File: src/rtl/ox_pkg.sv
// Shared types and constants for the O/X classifier front end.
// Imported by the frame sequencer, its interface and its counters.
package ox_pkg;

    localparam int PIX_N          = 16;
    localparam int PROB_W         = 7;
    localparam int SETTLE_DEFAULT = 3;

    typedef enum logic [1:0] {
        ST_COLLECT,
        ST_SETTLE,
        ST_EVAL,
        ST_LEARN
    } seq_state_t;

endpackage

File: src/rtl/ox_frame_sequencer_if.sv
// Pixel-stream and result bundle between the frame source and the sequencer.
// The master drives pixels and consumes results; the slave is the sequencer.
interface ox_frame_sequencer_if;
    import ox_pkg::*;

    logic              pix_valid;
    logic              pix_bit;
    logic              pix_label;
    logic              train_mode;
    logic              pix_ready;
    logic              res_valid;
    logic              res_y;
    logic [PROB_W-1:0] res_prob;
    logic              res_correct;

    modport master (
        output pix_valid, pix_bit, pix_label, train_mode,
        input  pix_ready, res_valid, res_y, res_prob, res_correct
    );

    modport slave (
        input  pix_valid, pix_bit, pix_label, train_mode,
        output pix_ready, res_valid, res_y, res_prob, res_correct
    );

endinterface

File: src/rtl/ox_sat_counter.sv
// Saturating up-counter with synchronous clear; clear beats increment.
module ox_sat_counter #(
    parameter int CNT_W = 16
) (
    input  logic             clk,
    input  logic             rst,
    input  logic             inc,
    input  logic             clear,
    output logic [CNT_W-1:0] count
);

    // NOTE: sequential state uses non-blocking assignments so every register
    // samples the pre-edge values of the others, independent of block order.
    always_ff @(posedge clk) begin
        if (rst || clear) begin
            count <= '0;
        end else if (inc && (count != '1)) begin
            count <= count + 1'b1;
        end
    end

endmodule

File: src/rtl/ox_frame_sequencer.sv
// Deserialises a 4x4 pixel frame, holds it for the classifier to settle,
// captures the prediction, strobes learn in training mode, keeps statistics.
module ox_frame_sequencer
    import ox_pkg::*;
#(
    parameter int SETTLE = SETTLE_DEFAULT,
    parameter int CNT_W  = 16
) (
    input  logic              clk,
    input  logic              rst,
    ox_frame_sequencer_if.slave seq,
    input  logic              clear_stats,
    output logic [PIX_N-1:0]  x_out,
    output logic              is_O,
    output logic              learn,
    input  logic              y_in,
    input  logic [PROB_W-1:0] prob_in,
    output logic [CNT_W-1:0]  frame_cnt,
    output logic [CNT_W-1:0]  correct_cnt
);

    localparam int IDX_W = $clog2(PIX_N);
    localparam int SET_W = (SETTLE > 1) ? $clog2(SETTLE) : 1;

    seq_state_t       state, state_next;
    logic [IDX_W-1:0] idx;
    logic [PIX_N-1:0] shreg;
    logic [SET_W-1:0] settle_cnt;
    logic             train_q;
    logic             accept;
    logic             last_pix;
    logic             settle_done;
    logic             eval_now;
    logic             hit;

    assign accept      = seq.pix_valid && seq.pix_ready;
    assign last_pix    = accept && (idx == IDX_W'(PIX_N - 1));
    assign settle_done = (settle_cnt == SET_W'(SETTLE - 1));
    assign eval_now    = (state == ST_EVAL);
    assign hit         = (y_in == is_O);

    always_ff @(posedge clk) begin
        if (rst) begin
            state <= ST_COLLECT;
        end else begin
            state <= state_next;
        end
    end

    // NOTE: every signal driven here gets a default first, so no path through
    // the case statement can leave one unassigned and infer a latch.
    always_comb begin
        state_next    = state;
        seq.pix_ready = 1'b0;
        seq.res_valid = 1'b0;
        learn         = 1'b0;
        unique case (state)
            ST_COLLECT: begin
                seq.pix_ready = 1'b1;
                if (last_pix) state_next = ST_SETTLE;
            end
            ST_SETTLE: begin
                if (settle_done) state_next = ST_EVAL;
            end
            ST_EVAL: begin
                state_next = ST_LEARN;
            end
            ST_LEARN: begin
                seq.res_valid = 1'b1;
                learn         = train_q;
                state_next    = ST_COLLECT;
            end
            default: state_next = ST_COLLECT;
        endcase
    end

    // Pixel k lands at bit k: shift right with the newest pixel entering at the MSB.
    always_ff @(posedge clk) begin
        if (rst) begin
            idx             <= '0;
            shreg           <= '0;
            settle_cnt      <= '0;
            train_q         <= 1'b0;
            x_out           <= '0;
            is_O            <= 1'b0;
            seq.res_y       <= 1'b0;
            seq.res_prob    <= '0;
            seq.res_correct <= 1'b0;
        end else begin
            if (accept) begin
                shreg <= {seq.pix_bit, shreg[PIX_N-1:1]};
                idx   <= last_pix ? '0 : idx + 1'b1;
            end
            if (last_pix) begin
                x_out   <= {seq.pix_bit, shreg[PIX_N-1:1]};
                is_O    <= seq.pix_label;
                train_q <= seq.train_mode;
            end
            settle_cnt <= (state == ST_SETTLE) ? settle_cnt + 1'b1 : '0;
            if (eval_now) begin
                seq.res_y       <= y_in;
                seq.res_prob    <= prob_in;
                seq.res_correct <= hit;
            end
        end
    end

    ox_sat_counter #(.CNT_W(CNT_W)) u_frame_cnt (
        .clk   (clk),
        .rst   (rst),
        .inc   (eval_now),
        .clear (clear_stats),
        .count (frame_cnt)
    );

    ox_sat_counter #(.CNT_W(CNT_W)) u_correct_cnt (
        .clk   (clk),
        .rst   (rst),
        .inc   (eval_now && hit),
        .clear (clear_stats),
        .count (correct_cnt)
    );

endmodule

File: src/flat_wrapper.sv
// flat-port wrapper written by rule: the top's interface ports become plain ports
module ox_frame_sequencer_flat import ox_pkg::*;
#(
    parameter int SETTLE = SETTLE_DEFAULT,
    parameter int CNT_W  = 16
)
  (clk, rst, clear_stats, x_out, is_O, learn, y_in, prob_in, frame_cnt, correct_cnt, seq_pix_valid, seq_pix_bit, seq_pix_label, seq_train_mode, seq_pix_ready, seq_res_valid, seq_res_y, seq_res_prob, seq_res_correct);
  ox_frame_sequencer_if seq_i ();
  input  logic clk;
  input  logic rst;
  input  logic clear_stats;
  output logic [PIX_N-1:0] x_out;
  output logic is_O;
  output logic learn;
  input  logic y_in;
  input  logic [PROB_W-1:0] prob_in;
  output logic [CNT_W-1:0] frame_cnt;
  output logic [CNT_W-1:0] correct_cnt;
  input wire logic [$bits(seq_i.pix_valid)-1:0] seq_pix_valid;
  input wire logic [$bits(seq_i.pix_bit)-1:0] seq_pix_bit;
  input wire logic [$bits(seq_i.pix_label)-1:0] seq_pix_label;
  input wire logic [$bits(seq_i.train_mode)-1:0] seq_train_mode;
  output wire logic [$bits(seq_i.pix_ready)-1:0] seq_pix_ready;
  output wire logic [$bits(seq_i.res_valid)-1:0] seq_res_valid;
  output wire logic [$bits(seq_i.res_y)-1:0] seq_res_y;
  output wire logic [$bits(seq_i.res_prob)-1:0] seq_res_prob;
  output wire logic [$bits(seq_i.res_correct)-1:0] seq_res_correct;
  assign seq_i.pix_valid = seq_pix_valid;
  assign seq_i.pix_bit = seq_pix_bit;
  assign seq_i.pix_label = seq_pix_label;
  assign seq_i.train_mode = seq_train_mode;
  assign seq_pix_ready = seq_i.pix_ready;
  assign seq_res_valid = seq_i.res_valid;
  assign seq_res_y = seq_i.res_y;
  assign seq_res_prob = seq_i.res_prob;
  assign seq_res_correct = seq_i.res_correct;
  ox_frame_sequencer #(.SETTLE(SETTLE), .CNT_W(CNT_W)) u_core (.clk(clk), .rst(rst), .seq(seq_i), .clear_stats(clear_stats), .x_out(x_out), .is_O(is_O), .learn(learn), .y_in(y_in), .prob_in(prob_in), .frame_cnt(frame_cnt), .correct_cnt(correct_cnt));
endmodule
File: config.mk
export PLATFORM = ihp-sg13g2
export DESIGN_NAME = ox_frame_sequencer_flat
export DESIGN_NICKNAME = d
export VERILOG_FILES = /design/src/rtl/ox_pkg.sv /design/src/rtl/ox_frame_sequencer_if.sv /design/src/rtl/ox_sat_counter.sv /design/src/rtl/ox_frame_sequencer.sv /design/src/flat_wrapper.sv
export SDC_FILE = /design/constraint.sdc
export NUM_CORES = 1
export LEC_CHECK = 0
export ABC_AREA = 1
export BUFFER_PORTS_ARGS = -buffer_cell sg13g2_buf_2
export CELL_PAD_IN_SITES_DETAIL_PLACEMENT = 1
export CELL_PAD_IN_SITES_GLOBAL_PLACEMENT = 2
export CORE_AREA = 35 35 165 194
export DETAILED_ROUTE_END_ITERATION = 12
export DIE_AREA = 0 0 200 229
export PLACE_DENSITY_LB_ADDON = 0.15
export SLEW_MARGIN = 30
export SYNTH_ARGS = -nofsm -noshare
export SYNTH_HDL_FRONTEND = slang
export SYNTH_HIERARCHICAL = 1
export SYNTH_SLANG_ARGS = --single-unit
export TNS_END_PERCENT = 20
File: constraint.sdc
create_clock -name clk -period 1.56 [get_ports clk]
set_input_delay 0.156 -clock clk [delete_from_list [all_inputs] [get_ports clk]]
set_output_delay 0.156 -clock clk [all_outputs]
set_load 0.02 [all_outputs]
==> run_summary.xml, run 1 <==
<?xml version="1.0" encoding="UTF-8"?>
<metrics>
  <group name="outcome">
    <metric name="run_status" unit="">finished, violations left</metric>
    <metric name="failing_checks" unit="">max-fanout violations, negative setup slack</metric>
  </group>
  <group name="clock_tree">
    <metric name="cts.path.max_buffers" unit="">2</metric>
    <metric name="inserted_clock_buffers" unit="">17</metric>
    <metric name="clk_pin_slew" unit="ns">0.03</metric>
    <metric name="tritoncts_num_sinks" unit="">82</metric>
    <metric name="root_buffer" unit="">buf_8</metric>
    <metric name="cts.htree.levels" unit="">4</metric>
    <metric name="clk_latency" unit="ns">0.29</metric>
    <metric name="cts_tree" unit="">done</metric>
  </group>
  <group name="global_route">
    <metric name="grt-ovfl-total" unit="">0</metric>
    <metric name="grt_max_degree" unit="">17</metric>
    <metric name="grt_first_pass_wirelength" unit="µm">23470</metric>
    <metric name="number_of_antenna_violations_at_the_first_check_in_global_routing" unit="">0</metric>
    <metric name="vias_in_the_first_global_route" unit="">3557</metric>
    <metric name="grt.total_usage" unit="%">4.556</metric>
  </group>
  <group name="sta">
    <metric name="fmaxAchievable" unit="MHz">638.2</metric>
    <metric name="rsz_0062_raised_after_global_routing" unit="">yes</metric>
    <metric name="report.final.hold_viol_count" unit="">0</metric>
    <metric name="pins_over_their_fanout_limit" unit="">1</metric>
    <metric name="hold-worst-slack" unit="ns">0.02511</metric>
    <metric name="final-max-slew-violation-count" unit="">0</metric>
    <metric name="timing.final.crit_share" unit="%">100.4</metric>
    <metric name="max_slew.worst_pin.slew" unit="ns">0.1999</metric>
    <metric name="relSlewSlack" unit="%">92.03</metric>
    <metric name="period_needed" unit="ns">1.567</metric>
    <metric name="fin_skew" unit="ns">0.005556</metric>
    <metric name="finalSetupViolations" unit="">3</metric>
    <metric name="final.setup.worst_slack" unit="ns">-0.006945</metric>
  </group>
  <group name="die">
    <metric name="initial_util" unit="%">35.74</metric>
    <metric name="ios" unit="">76</metric>
    <metric name="placeableCoreArea" unit="µm²">20090</metric>
    <metric name="rows" unit="">41</metric>
    <metric name="die_area" unit="µm²">45800</metric>
    <metric name="floorplan.die.width" unit="µm">200</metric>
    <metric name="tap_cells" unit="">0</metric>
    <metric name="chipHeight" unit="µm">229</metric>
  </group>
  <group name="route">
    <metric name="detailedRoute.firstPassIterationCount" unit="">4</metric>
    <metric name="routed_via_density" unit="">5.004</metric>
    <metric name="drt-metal2-wl" unit="µm">9132</metric>
    <metric name="wl" unit="µm">15560</metric>
    <metric name="routed-wl-metal4" unit="µm">133</metric>
    <metric name="vias" unit="">3388</metric>
    <metric name="metal3RoutedLength" unit="µm">6294</metric>
    <metric name="wirelength_per_cell" unit="µm">22.98</metric>
    <metric name="drc" unit="">0</metric>
    <metric name="detailedRoute.firstIterationViolations" unit="">95</metric>
    <metric name="antenna_violating_nets_post_route" unit="">0</metric>
  </group>
  <group name="yosys">
    <metric name="total_of_flip_flops_plus_latches_after_synthesis" unit="">82</metric>
    <metric name="synthDistinctLibCells" unit="">25</metric>
    <metric name="synth-main-ff-cell" unit="">dfrbpq_1</metric>
    <metric name="post_synthesis_instance_total" unit="">450</metric>
    <metric name="netlist_top_cells_area" unit="">dfrbpq_1 (56%), a21oi_1 (9.0%), inv_1 (5.5%), nand2_1 (5.5%), o21ai_1 (5.3%)</metric>
    <metric name="ys_seq_area_share" unit="%">55.97</metric>
    <metric name="postSynthAreaPerCell" unit="µm²">15.95</metric>
    <metric name="synth_area_leader_cell" unit="">dfrbpq_1</metric>
    <metric name="post_synth_instance_area" unit="µm²">7178</metric>
    <metric name="synthDominantCellAreaShare" unit="%">55.97</metric>
    <metric name="cell_with_the_most_instances_after_synthesis" unit="">dfrbpq_1</metric>
    <metric name="synth-warning-count" unit="">6</metric>
    <metric name="synth_commonest_cells" unit="">dfrbpq_1 (82), inv_1 (73), a21oi_1 (71), nand2_1 (54), o21ai_1 (42)</metric>
  </group>
  <group name="placement">
    <metric name="placement_stage_cell_area" unit="µm²">8459</metric>
    <metric name="io_buffers" unit="">75</metric>
    <metric name="dp.final_hpwl" unit="µm">12110</metric>
    <metric name="placed_cells_incl_taps" unit="">623</metric>
    <metric name="place_ws" unit="ns">0.005295</metric>
    <metric name="globalplace.congestion" unit="">0.5052</metric>
  </group>
  <group name="setup_path">
    <metric name="timing.reg2reg.setup_slack" unit="ns">-0.007</metric>
    <metric name="crit_path_end_kind" unit="">register</metric>
    <metric name="critical_path_class" unit="">reg2reg</metric>
    <metric name="rr_worst_depth" unit="">12</metric>
    <metric name="worstSetupStartpointType" unit="">register</metric>
    <metric name="launch_point_of_the_worst_reg_to_reg_path" unit="">u_core/u_correct_cnt/count[0]$_SDFFE_PP0P_</metric>
    <metric name="worst_ep_arrival_time" unit="ns">1.73</metric>
    <metric name="crit_path_max_fanout" unit="">8</metric>
    <metric name="timing.rr.end" unit="">u_core/u_correct_cnt/count[7]$_SDFFE_PP0P_</metric>
    <metric name="worst_path_required" unit="ns">1.73</metric>
  </group>
  <group name="pwr">
    <metric name="cell_internal_pwr" unit="µW">4949</metric>
    <metric name="switching_share" unit="%">20.18</metric>
    <metric name="power.leakage" unit="µW">0.6405</metric>
    <metric name="peakVddDrop" unit="mV">9.933</metric>
    <metric name="pwr-share-clk" unit="%">36.6</metric>
    <metric name="comb_power_share" unit="%">10.5</metric>
    <metric name="power.sequential.fraction" unit="%">52.9</metric>
    <metric name="power-per-cell-area" unit="nW/µm²">648.8</metric>
    <metric name="p_switching" unit="µW">1252</metric>
  </group>
  <group name="layout">
    <metric name="diodes" unit="">0</metric>
    <metric name="area_delta_synth_final" unit="%">33.16</metric>
    <metric name="design_area" unit="µm²">9558</metric>
    <metric name="drive_above_1_share" unit="%">20.83</metric>
    <metric name="total_nets_final" unit="">680</metric>
    <metric name="postLayoutCoreUtil" unit="%">47.59</metric>
    <metric name="layout.cells.non_filler" unit="">677</metric>
  </group>
  <group name="hold_path">
    <metric name="timing.hold.worst_endpoint" unit="">u_core/seq.res_prob[3]$_SDFFE_PP0P_</metric>
    <metric name="hold_path.class" unit="">in2reg</metric>
    <metric name="hold_path_depth" unit="">3</metric>
    <metric name="hold_path_startpoint" unit="">prob_in[3]</metric>
  </group>
  <group name="job">
    <metric name="cap_viol_max_count" unit="">0</metric>
  </group>
</metrics>
==> power by group through the flow <==
stage	logic, µW	registers [µW]	clock network, µW
4_1_cts	658	3280	2330
5_1_grt	747	3300	2400
2_1_floorplan	375	3320	0
3_5_place_dp	654	3310	0
3_3_place_gp	643	3300	0
6_report	651	3280	2270
==> logic make-up after synthesis <==
| family | synth area share, % |
|---|---|
| XOR/XNOR | 2.224 |
| AO/OA/AOI/OAI | 14.69 |
| flip-flops | 55.97 |
| AND/OR/NAND/NOR | 17.49 |
| buffers and inverters | 9.328 |
| other | 0.3033 |
==> routing by layer <==
metal,track usage [%],share of wire [%],vias to the layer above
Metal2,12.06,59,1486
Metal5,0,0,-
Metal4,0,0.85,0
Metal3,6.729,40,25
Metal1,-,-,1877
==> layout make-up <==
| type | instances | area, µm² |
|---|---|---|
| clock inverter | 14 | 76.20 |
| tie | 82 | 595.1 |
| inverter | 76 | 424.6 |
| clock buffer | 17 | 749.3 |
| timing repair buffer | 134 | 1141 |
| multi-input combinational | 272 | 2544 |
| fill | 1435 | 10530 |
| sequential | 82 | 4028 |
==> registers in the layout, summed over array words and instances (netlist names) <==
name                        flops
u_core/u_correct_cnt/count     16
u_core/u_frame_cnt/count       16
u_core/x_out                   16
u_core/shreg                   15
u_core/seq.res_prob             7
u_core/idx                      4
u_core/settle_cnt               2
u_core/state                    2
u_core/is_O                     1
u_core/seq.res_correct          1
u_core/seq.res_y                1
u_core/train_q                  1
==> critical path, cell delays in order, from the launching register on <==
cell and delay, ns:
dfrbpq_2 0.19, nand2_2 0.06, nor3_2 0.15, nand4_1 0.19, nor3_2 0.14, nand3_1 0.14, nor3_2 0.13, nand3_1 0.09
buf_4 0.11, buf_8 0.08, nand2_1 0.05, nand2_1 0.05, a21oi_1 0.07
==> stage by stage <==
stage	total power [µW]	TNS (ns)
3_3_place_gp	3943	0
6_report	6201	-0.01329
3_5_place_dp	3961	0
4_1_cts	6270	0
2_1_floorplan	3700	0
5_1_grt	6448	-2.252
==> placed cells by master (no fill, tap or decap) <==
cell type / instances
inv_1: 86
tiehi: 82
buf_2: 80
dfrbpq_1: 76
a21oi_1: 68
buf_1: 52
nand2_1: 48
o21ai_1: 42
nand3_1: 24
nor2_1: 22
buf_16: 16
nand2_2: 12
nor3_1: 11
xnor2_1: 11
nor3_2: 7
dfrbpq_2: 6
nor2_2: 5
nor2b_1: 5
a21oi_2: 5
nand2b_1: 4
inv_2: 3
buf_8: 2
nand4_1: 2
and2_1: 2
nor4_2: 2
inv_4: 1
nor4_1: 1
buf_4: 1
nor2b_2: 1
==> how the worst max path moves through the flow <==
stage                                                from                                    endpoint  slack [ns]  cells past startpoint
2_1_floorplan  u_core/u_correct_cnt/count[1]$_SDFFE_PP0P_  u_core/u_correct_cnt/count[0]$_SDFFE_PP0P_        0.06                     11
4_1_cts        u_core/u_correct_cnt/count[0]$_SDFFE_PP0P_  u_core/u_correct_cnt/count[3]$_SDFFE_PP0P_       0.005                     12
6_report       u_core/u_correct_cnt/count[0]$_SDFFE_PP0P_  u_core/u_correct_cnt/count[7]$_SDFFE_PP0P_      -0.007                     12
5_1_grt          u_core/u_frame_cnt/count[1]$_SDFFE_PP0P_    u_core/u_frame_cnt/count[5]$_SDFFE_PP0P_       -0.13                     11
3_3_place_gp     u_core/u_frame_cnt/count[1]$_SDFFE_PP0P_   u_core/u_frame_cnt/count[12]$_SDFFE_PP0P_        0.07                     11
3_5_place_dp     u_core/u_frame_cnt/count[1]$_SDFFE_PP0P_   u_core/u_frame_cnt/count[11]$_SDFFE_PP0P_       0.005                     11
==> what timing repair did <==
item | 4_1_cts | 5_1_grt
pin swaps | 1 | 9
setup endpoints to repair | 2 | 32
cloned | 0 | 0
setup buffers | 11 | 12
hold endpoints to repair | 0 | 0
hold buffers | 0 | 0
resized for setup | 0 | 26
Power figures use the tool's default switching activity.
==> run 2: changes to the inputs <==
MAX_ROUTING_LAYER = Metal4   (was unset)
RECOVER_POWER = 25   (was unset)
==> run 2 against run 1 <==
  * The flow finishes with violations (max-fanout violations)
  * Clock-buffer cell count did not move
  * Global-route usage rose by 1.7 points
  * Clock power barely moved
  * Register-to-register slack barely moved
==> run_summary.xml, run 2 (synthesis gave the netlist of run 1 again) <==
<?xml version="1.0" encoding="UTF-8"?>
<metrics>
  <group name="die">
    <metric name="chipHeight" unit="µm">229</metric>
    <metric name="tap_cells" unit="">0</metric>
    <metric name="placeableCoreArea" unit="µm²">20090</metric>
    <metric name="rows" unit="">41</metric>
    <metric name="floorplan.die.width" unit="µm">200</metric>
    <metric name="die_area" unit="µm²">45800</metric>
    <metric name="ios" unit="">76</metric>
    <metric name="initial_util" unit="%">35.74</metric>
  </group>
  <group name="clock_tree">
    <metric name="cts_tree" unit="">done</metric>
    <metric name="inserted_clock_buffers" unit="">17</metric>
    <metric name="root_buffer" unit="">buf_8</metric>
    <metric name="clk_latency" unit="ns">0.29</metric>
    <metric name="holdBufCountCts" unit="">0</metric>
    <metric name="cts.htree.levels" unit="">4</metric>
    <metric name="tritoncts_num_sinks" unit="">82</metric>
    <metric name="cts.path.max_buffers" unit="">2</metric>
    <metric name="clk_pin_slew" unit="ns">0.03</metric>
  </group>
  <group name="layout">
    <metric name="biggestRegsByFlops" unit="">u_core/u_correct_cnt/count x16, u_core/u_frame_cnt/count x16, u_core/x_out x16</metric>
    <metric name="drive_above_1_share" unit="%">16.99</metric>
    <metric name="area_delta_synth_final" unit="%">32.51</metric>
    <metric name="layout_common_cells" unit="">inv_1 (86), tiehi (82), buf_1 (78), dfrbpq_1 (76), a21oi_1 (68)</metric>
    <metric name="nFillCells" unit="">1440</metric>
    <metric name="layout.cells.most_common" unit="">inv_1</metric>
    <metric name="total_nets_final" unit="">680</metric>
    <metric name="diodes" unit="">0</metric>
  </group>
  <group name="hold_path">
    <metric name="hold_path.class" unit="">in2reg</metric>
    <metric name="hold_path_depth" unit="">3</metric>
    <metric name="hold_path_startpoint" unit="">prob_in[3]</metric>
  </group>
  <group name="setup_path">
    <metric name="worstSetupStartpointType" unit="">register</metric>
    <metric name="worst_ep_arrival_time" unit="ns">1.73</metric>
    <metric name="rr_worst_depth" unit="">12</metric>
    <metric name="critical_path_class" unit="">reg2reg</metric>
    <metric name="crit_path_end_kind" unit="">register</metric>
    <metric name="crit_path_max_fanout" unit="">8</metric>
    <metric name="launch_point_of_the_worst_reg_to_reg_path" unit="">u_core/u_correct_cnt/count[0]$_SDFFE_PP0P_</metric>
    <metric name="worst_setup_path_startpoint" unit="">u_core/u_correct_cnt/count[0]$_SDFFE_PP0P_</metric>
    <metric name="worst_path_required" unit="ns">1.73</metric>
  </group>
  <group name="route">
    <metric name="routed_via_density" unit="">4.993</metric>
    <metric name="antenna_violating_nets_post_route" unit="">0</metric>
    <metric name="wirelength_per_cell" unit="µm">22.92</metric>
    <metric name="drc" unit="">0</metric>
    <metric name="wl" unit="µm">15520</metric>
    <metric name="detailedRoute.firstIterationViolations" unit="">76</metric>
    <metric name="vias" unit="">3380</metric>
    <metric name="detailedRoute.firstPassIterationCount" unit="">4</metric>
  </group>
  <group name="placement">
    <metric name="io_buffers" unit="">75</metric>
    <metric name="globalplace.congestion" unit="">0.6251</metric>
    <metric name="dp.final_hpwl" unit="µm">12110</metric>
  </group>
  <group name="sta">
    <metric name="pins_over_their_fanout_limit" unit="">1</metric>
    <metric name="fmaxAchievable" unit="MHz">641.8</metric>
    <metric name="period_needed" unit="ns">1.558</metric>
    <metric name="rsz_0062_raised_after_global_routing" unit="">yes</metric>
    <metric name="report.final.hold_viol_count" unit="">0</metric>
    <metric name="fin_skew" unit="ns">0.005276</metric>
    <metric name="finalSetupViolations" unit="">0</metric>
    <metric name="hold-worst-slack" unit="ns">0.02523</metric>
    <metric name="final-max-slew-violation-count" unit="">0</metric>
    <metric name="relSlewSlack" unit="%">91.93</metric>
    <metric name="setup_tns" unit="ns">0</metric>
    <metric name="max_slew.worst_pin.slew" unit="ns">0.2023</metric>
    <metric name="timing.final.crit_share" unit="%">99.88</metric>
  </group>
  <group name="global_route">
    <metric name="number_of_antenna_violations_at_the_first_check_in_global_routing" unit="">0</metric>
    <metric name="grt-ovfl-total" unit="">0</metric>
    <metric name="metal4_usage_in_global_routing" unit="%">0</metric>
    <metric name="busiest_layer" unit="">Metal2</metric>
    <metric name="grt_use_metal2" unit="%">12.11</metric>
    <metric name="vias_in_the_first_global_route" unit="">3583</metric>
    <metric name="groute.layer.metal3.usage" unit="%">6.699</metric>
    <metric name="grt.total_usage" unit="%">6.305</metric>
    <metric name="grt_max_degree" unit="">17</metric>
    <metric name="grt_first_pass_wirelength" unit="µm">23550</metric>
  </group>
  <group name="outcome">
    <metric name="run_status" unit="">finished, violations left</metric>
    <metric name="failing_checks" unit="">max-fanout violations</metric>
  </group>
  <group name="job">
    <metric name="cap_viol_max_count" unit="">0</metric>
  </group>
  <group name="pwr">
    <metric name="power-per-cell-area" unit="nW/µm²">650.8</metric>
    <metric name="peakVddDrop" unit="mV">9.910</metric>
    <metric name="power.leakage" unit="µW">0.6405</metric>
  </group>
</metrics>
-- run 2: cell count changes in the layout (fill, tap and decap cells not counted) --
cell / delta
buf_1: +26
buf_2: -26
-- run 2: layout make-up --
| class | instances | area, µm² | share of cell area [%] |
|---|---|---|---|
| clock buffer | 17 | 749.3 | 7.879 |
| inverter | 76 | 424.6 | 4.464 |
| sequential | 82 | 4028 | 42.35 |
| clock inverter | 14 | 76.20 | 0.8012 |
| timing repair buffer | 134 | 1094 | 11.50 |
| multi-input combinational | 272 | 2544 | 26.75 |
| tie | 82 | 595.1 | 6.257 |
-- run 2: timing repair --
item / 4_1_cts / 5_1_grt
pin swaps: 1 / 9
resized for setup: 0 / 26
setup endpoints to repair: 2 / 32
setup buffers: 11 / 12
-- run 2: path summary, 6_finish.rpt --
| kind | end | slack (ns) |
|---|---|---|
| setup / recovery | u_core/u_correct_cnt/count[7]$_SDFFE_PP0P_ | 0.002 |
| hold / removal | u_core/seq.res_prob[3]$_SDFFE_PP0P_ | 0.03 |
| setup reg to reg | u_core/u_correct_cnt/count[7]$_SDFFE_PP0P_ | 0.002 |
| hold reg to reg | u_core/settle_cnt[0]$_SDFF_PP0_ | 0.28 |
-- run 2: per-layer routing --
metal   wire (µm)  share of wire, %
Metal5          0                 0
Metal3       6266                40
Metal4         78              0.50
Metal2       9171                59
-- run 2: per-stage QoR --
stage / area, µm² / cells / utilization [%] / total power, µW / worst slack, ns
6_report: 9511 / 677 / 47.35 / 6190 / 0.001820
5_1_grt: 9511 / 677 / 47.35 / 6439 / -0.1322
4_1_cts: 9364 / 665 / 46.62 / 6270 / 0.005397
3_5_place_dp: 8459 / 623 / 42.11 / 3961 / 0.005295
3_3_place_gp: 8459 / 623 / 42.11 / 3943 / 0.07213
2_1_floorplan: 7751 / 529 / - / 3700 / 0.05718
-- run 2: worst max-delay path, cell delays in order (launching register included) --
cell	delay, ns
dfrbpq_2	0.19
nand2_2	0.06
nor3_2	0.14
nand4_1	0.18
nor3_2	0.14
nand3_1	0.15
nor3_2	0.13
nand3_1	0.09
buf_4	0.11
buf_8	0.09
nand2_1	0.04
nand2_1	0.05
a21oi_1	0.07
-- run 2: power breakdown --
| group | internal [µW] | switching [µW] | total, µW |
|---|---|---|---|
| clock | 1560 | 711 | 2270 |
| combinational | 204 | 437 | 641 |
| sequential | 3180 | 101 | 3280 |
| total | 4940 | 1250 | 6190 |
==> run 3: changes to the inputs <==
REMOVE_ABC_BUFFERS = 1   (was unset)
==> run 3 against run 2 <==
  * The run ends with max-fanout violations, negative setup slack unresolved
  * Fmax shrank 0.74%
  * Total power is 0.25% lower
  * Die area is the same
  * Register-to-register slack barely moved
  * Combinational power fell by 0.9%
  * Highest routed layer unchanged
  * Critical path type unchanged
==> run_summary.xml, run 3 (synthesis gave the netlist of run 1 again) <==
<?xml version="1.0" encoding="UTF-8"?>
<metrics>
  <group name="route">
    <metric name="vias" unit="">3296</metric>
    <metric name="detailedRoute.firstPassIterationCount" unit="">4</metric>
    <metric name="wl" unit="µm">15100</metric>
    <metric name="antenna_violating_nets_post_route" unit="">0</metric>
    <metric name="detailedRoute.firstIterationViolations" unit="">61</metric>
    <metric name="routed_via_density" unit="">4.905</metric>
    <metric name="drc" unit="">0</metric>
    <metric name="wirelength_per_cell" unit="µm">22.46</metric>
  </group>
  <group name="pwr">
    <metric name="switching_share" unit="%">20.00</metric>
    <metric name="p_switching" unit="µW">1235</metric>
    <metric name="comb_power_share" unit="%">10.3</metric>
    <metric name="power.sequential.fraction" unit="%">53.0</metric>
    <metric name="pwr-share-clk" unit="%">36.7</metric>
    <metric name="peakVddDrop" unit="mV">6.857</metric>
    <metric name="cell_internal_pwr" unit="µW">4939</metric>
    <metric name="power.leakage" unit="µW">0.6422</metric>
    <metric name="power-per-cell-area" unit="nW/µm²">653.6</metric>
  </group>
  <group name="hold_path">
    <metric name="hold_path.class" unit="">in2reg</metric>
  </group>
  <group name="outcome">
    <metric name="failing_checks" unit="">max-fanout violations, negative setup slack</metric>
    <metric name="run_status" unit="">finished, violations left</metric>
  </group>
  <group name="placement">
    <metric name="globalplace.congestion" unit="">0.6516</metric>
    <metric name="placement_stage_cell_area" unit="µm²">8475</metric>
    <metric name="dp.final_hpwl" unit="µm">12050</metric>
    <metric name="io_buffers" unit="">75</metric>
    <metric name="place_ws" unit="ns">0.01983</metric>
  </group>
  <group name="clock_tree">
    <metric name="root_buffer" unit="">buf_8</metric>
    <metric name="inserted_clock_buffers" unit="">17</metric>
    <metric name="cts_tree" unit="">done</metric>
    <metric name="cts.path.max_buffers" unit="">2</metric>
    <metric name="clk_pin_slew" unit="ns">0.03</metric>
    <metric name="clk_latency" unit="ns">0.30</metric>
    <metric name="cts.htree.levels" unit="">4</metric>
    <metric name="tritoncts_num_sinks" unit="">82</metric>
  </group>
  <group name="die">
    <metric name="initial_util" unit="%">35.74</metric>
    <metric name="rows" unit="">41</metric>
    <metric name="ios" unit="">76</metric>
    <metric name="die_area" unit="µm²">45800</metric>
    <metric name="floorplan.die.width" unit="µm">200</metric>
    <metric name="tap_cells" unit="">0</metric>
    <metric name="placeableCoreArea" unit="µm²">20090</metric>
    <metric name="chipHeight" unit="µm">229</metric>
  </group>
  <group name="layout">
    <metric name="diodes" unit="">0</metric>
    <metric name="biggestRegsByFlops" unit="">u_core/u_correct_cnt/count x16, u_core/u_frame_cnt/count x16, u_core/x_out x16</metric>
    <metric name="total_nets_final" unit="">675</metric>
    <metric name="design_area" unit="µm²">9448</metric>
    <metric name="layout_common_cells" unit="">inv_1 (86), tiehi (82), dfrbpq_1 (80), buf_1 (71), a21oi_1 (70)</metric>
    <metric name="drive_above_1_share" unit="%">15.63</metric>
    <metric name="layout.cells.most_common" unit="">inv_1</metric>
    <metric name="area_delta_synth_final" unit="%">31.62</metric>
  </group>
  <group name="global_route">
    <metric name="vias_in_the_first_global_route" unit="">3629</metric>
    <metric name="grt_first_pass_wirelength" unit="µm">23210</metric>
    <metric name="number_of_antenna_violations_at_the_first_check_in_global_routing" unit="">0</metric>
    <metric name="grt-ovfl-total" unit="">0</metric>
    <metric name="grt.total_usage" unit="%">6.222</metric>
    <metric name="grt_max_degree" unit="">17</metric>
  </group>
  <group name="sta">
    <metric name="max_slew.worst_pin.slew" unit="ns">0.1912</metric>
    <metric name="fin_skew" unit="ns">0.01026</metric>
    <metric name="timing.final.crit_share" unit="%">100.6</metric>
    <metric name="finalSetupViolations" unit="">2</metric>
    <metric name="report.final.hold_viol_count" unit="">0</metric>
    <metric name="rsz_0062_raised_after_global_routing" unit="">yes</metric>
    <metric name="final-max-slew-violation-count" unit="">0</metric>
    <metric name="fmaxAchievable" unit="MHz">637.0</metric>
    <metric name="final.setup.worst_slack" unit="ns">-0.009844</metric>
    <metric name="relSlewSlack" unit="%">92.38</metric>
    <metric name="period_needed" unit="ns">1.570</metric>
    <metric name="pins_over_their_fanout_limit" unit="">1</metric>
  </group>
  <group name="setup_path">
    <metric name="worstSetupStartpointType" unit="">register</metric>
    <metric name="crit_slowest_cell" unit="">dfrbpq_2</metric>
    <metric name="timing.reg2reg.setup_slack" unit="ns">-0.01</metric>
    <metric name="crit_path_end_kind" unit="">register</metric>
    <metric name="worst_ep_arrival_time" unit="ns">1.74</metric>
    <metric name="max_stage_delay" unit="ns">0.19</metric>
    <metric name="worst_path_required" unit="ns">1.73</metric>
    <metric name="worstPathCellList" unit="">nand2_2 -&gt; nor3_2 -&gt; nand4_1 -&gt; nor3_2 -&gt; nand3_1 -&gt; nor3_2 -&gt; nand3_1 -&gt; buf_4 -&gt; buf_1 -&gt; nand3_1 -&gt; nand2_1 -&gt; nor2_2</metric>
    <metric name="critical_path_class" unit="">reg2reg</metric>
    <metric name="crit_path_max_fanout" unit="">7</metric>
  </group>
  <group name="job">
    <metric name="cap_viol_max_count" unit="">0</metric>
  </group>
</metrics>
run 3: changes by cell type in the layout (fill, tap and decap cells not counted), moves of 2 or more:
cell,before,now
dfrbpq_1,76,80
a21oi_2,5,3
buf_4,1,4
a21oi_1,68,70
dfrbpq_2,6,2
buf_1,78,71
nand2_1,48,52
nand2_2,12,8
run 3: area by class of cell:
class                   instances  area, µm²
repair buffers                129       1071
flip-flops and latches         82       4021
clock buffers                  17      749.3
inverters                      76      424.6
fillers                      1458      10640
multi-input cells             272       2511
tie cells                      82      595.1
clock inverters                14      76.20
run 3: routing by layer:
layer   vias up  part of all wire (%)  wire length, µm  global-route usage [%]
Metal1     1876                     -                -                       -
Metal2     1409                    53             8025                   10.65
Metal3       11                    46             7013                   7.641
Metal4        0                  0.38               57                       0
Metal5        -                     0                0                       -
run 3: critical path, delay by kind of cell, from the launching register on:
| kind | cells | cell delay, ns |
|---|---|---|
| buffers and inverters | 2 | 0.20 |
| and+or+nand+nor | 10 | 1.06 |
| DFF | 1 | 0.19 |
run 3: path summary, 6_finish.rpt:
kind	from	endpoint	cells after the start
worst max-delay path	u_core/u_frame_cnt/count[1]$_SDFFE_PP0P_	u_core/u_frame_cnt/count[4]$_SDFFE_PP0P_	12
worst min-delay path	prob_in[1]	u_core/seq.res_prob[1]$_SDFFE_PP0P_	3
worst max register to register	u_core/u_frame_cnt/count[1]$_SDFFE_PP0P_	u_core/u_frame_cnt/count[4]$_SDFFE_PP0P_	12
worst min register to register	u_core/settle_cnt[0]$_SDFF_PP0_	u_core/settle_cnt[0]$_SDFF_PP0_	1
run 3: what timing repair did:
action	CTS	global route
hold buffers	1	0
pin swaps	0	6
resized for setup	0	13
setup buffers	1	15
hold endpoints to repair	1	0
setup endpoints to repair	3	32
run 3: through the flow:
step	total power [µW]	util, %	instances	hold WS, ns	TNS, ns
floorplan	3676	-	512	0.2087	-4.843
global placement	3941	42.20	624	0.2645	0
detailed placement	3961	42.20	624	0.2716	0
CTS	6267	46.42	657	0.003019	-0.002351
global route	6436	47.04	672	0.01167	-2.619
finish	6175	47.04	672	0.02999	-0.01510
run 3: power groups by stage:
| stage | clock [µW] | sequential, µW | combinational [µW] |
|---|---|---|---|
| detailed placement | 0 | 3300 | 659 |
| global route | 2410 | 3290 | 734 |
| CTS | 2330 | 3280 | 664 |
| finish | 2270 | 3270 | 635 |
| global placement | 0 | 3300 | 643 |
| floorplan | 0 | 3320 | 352 |
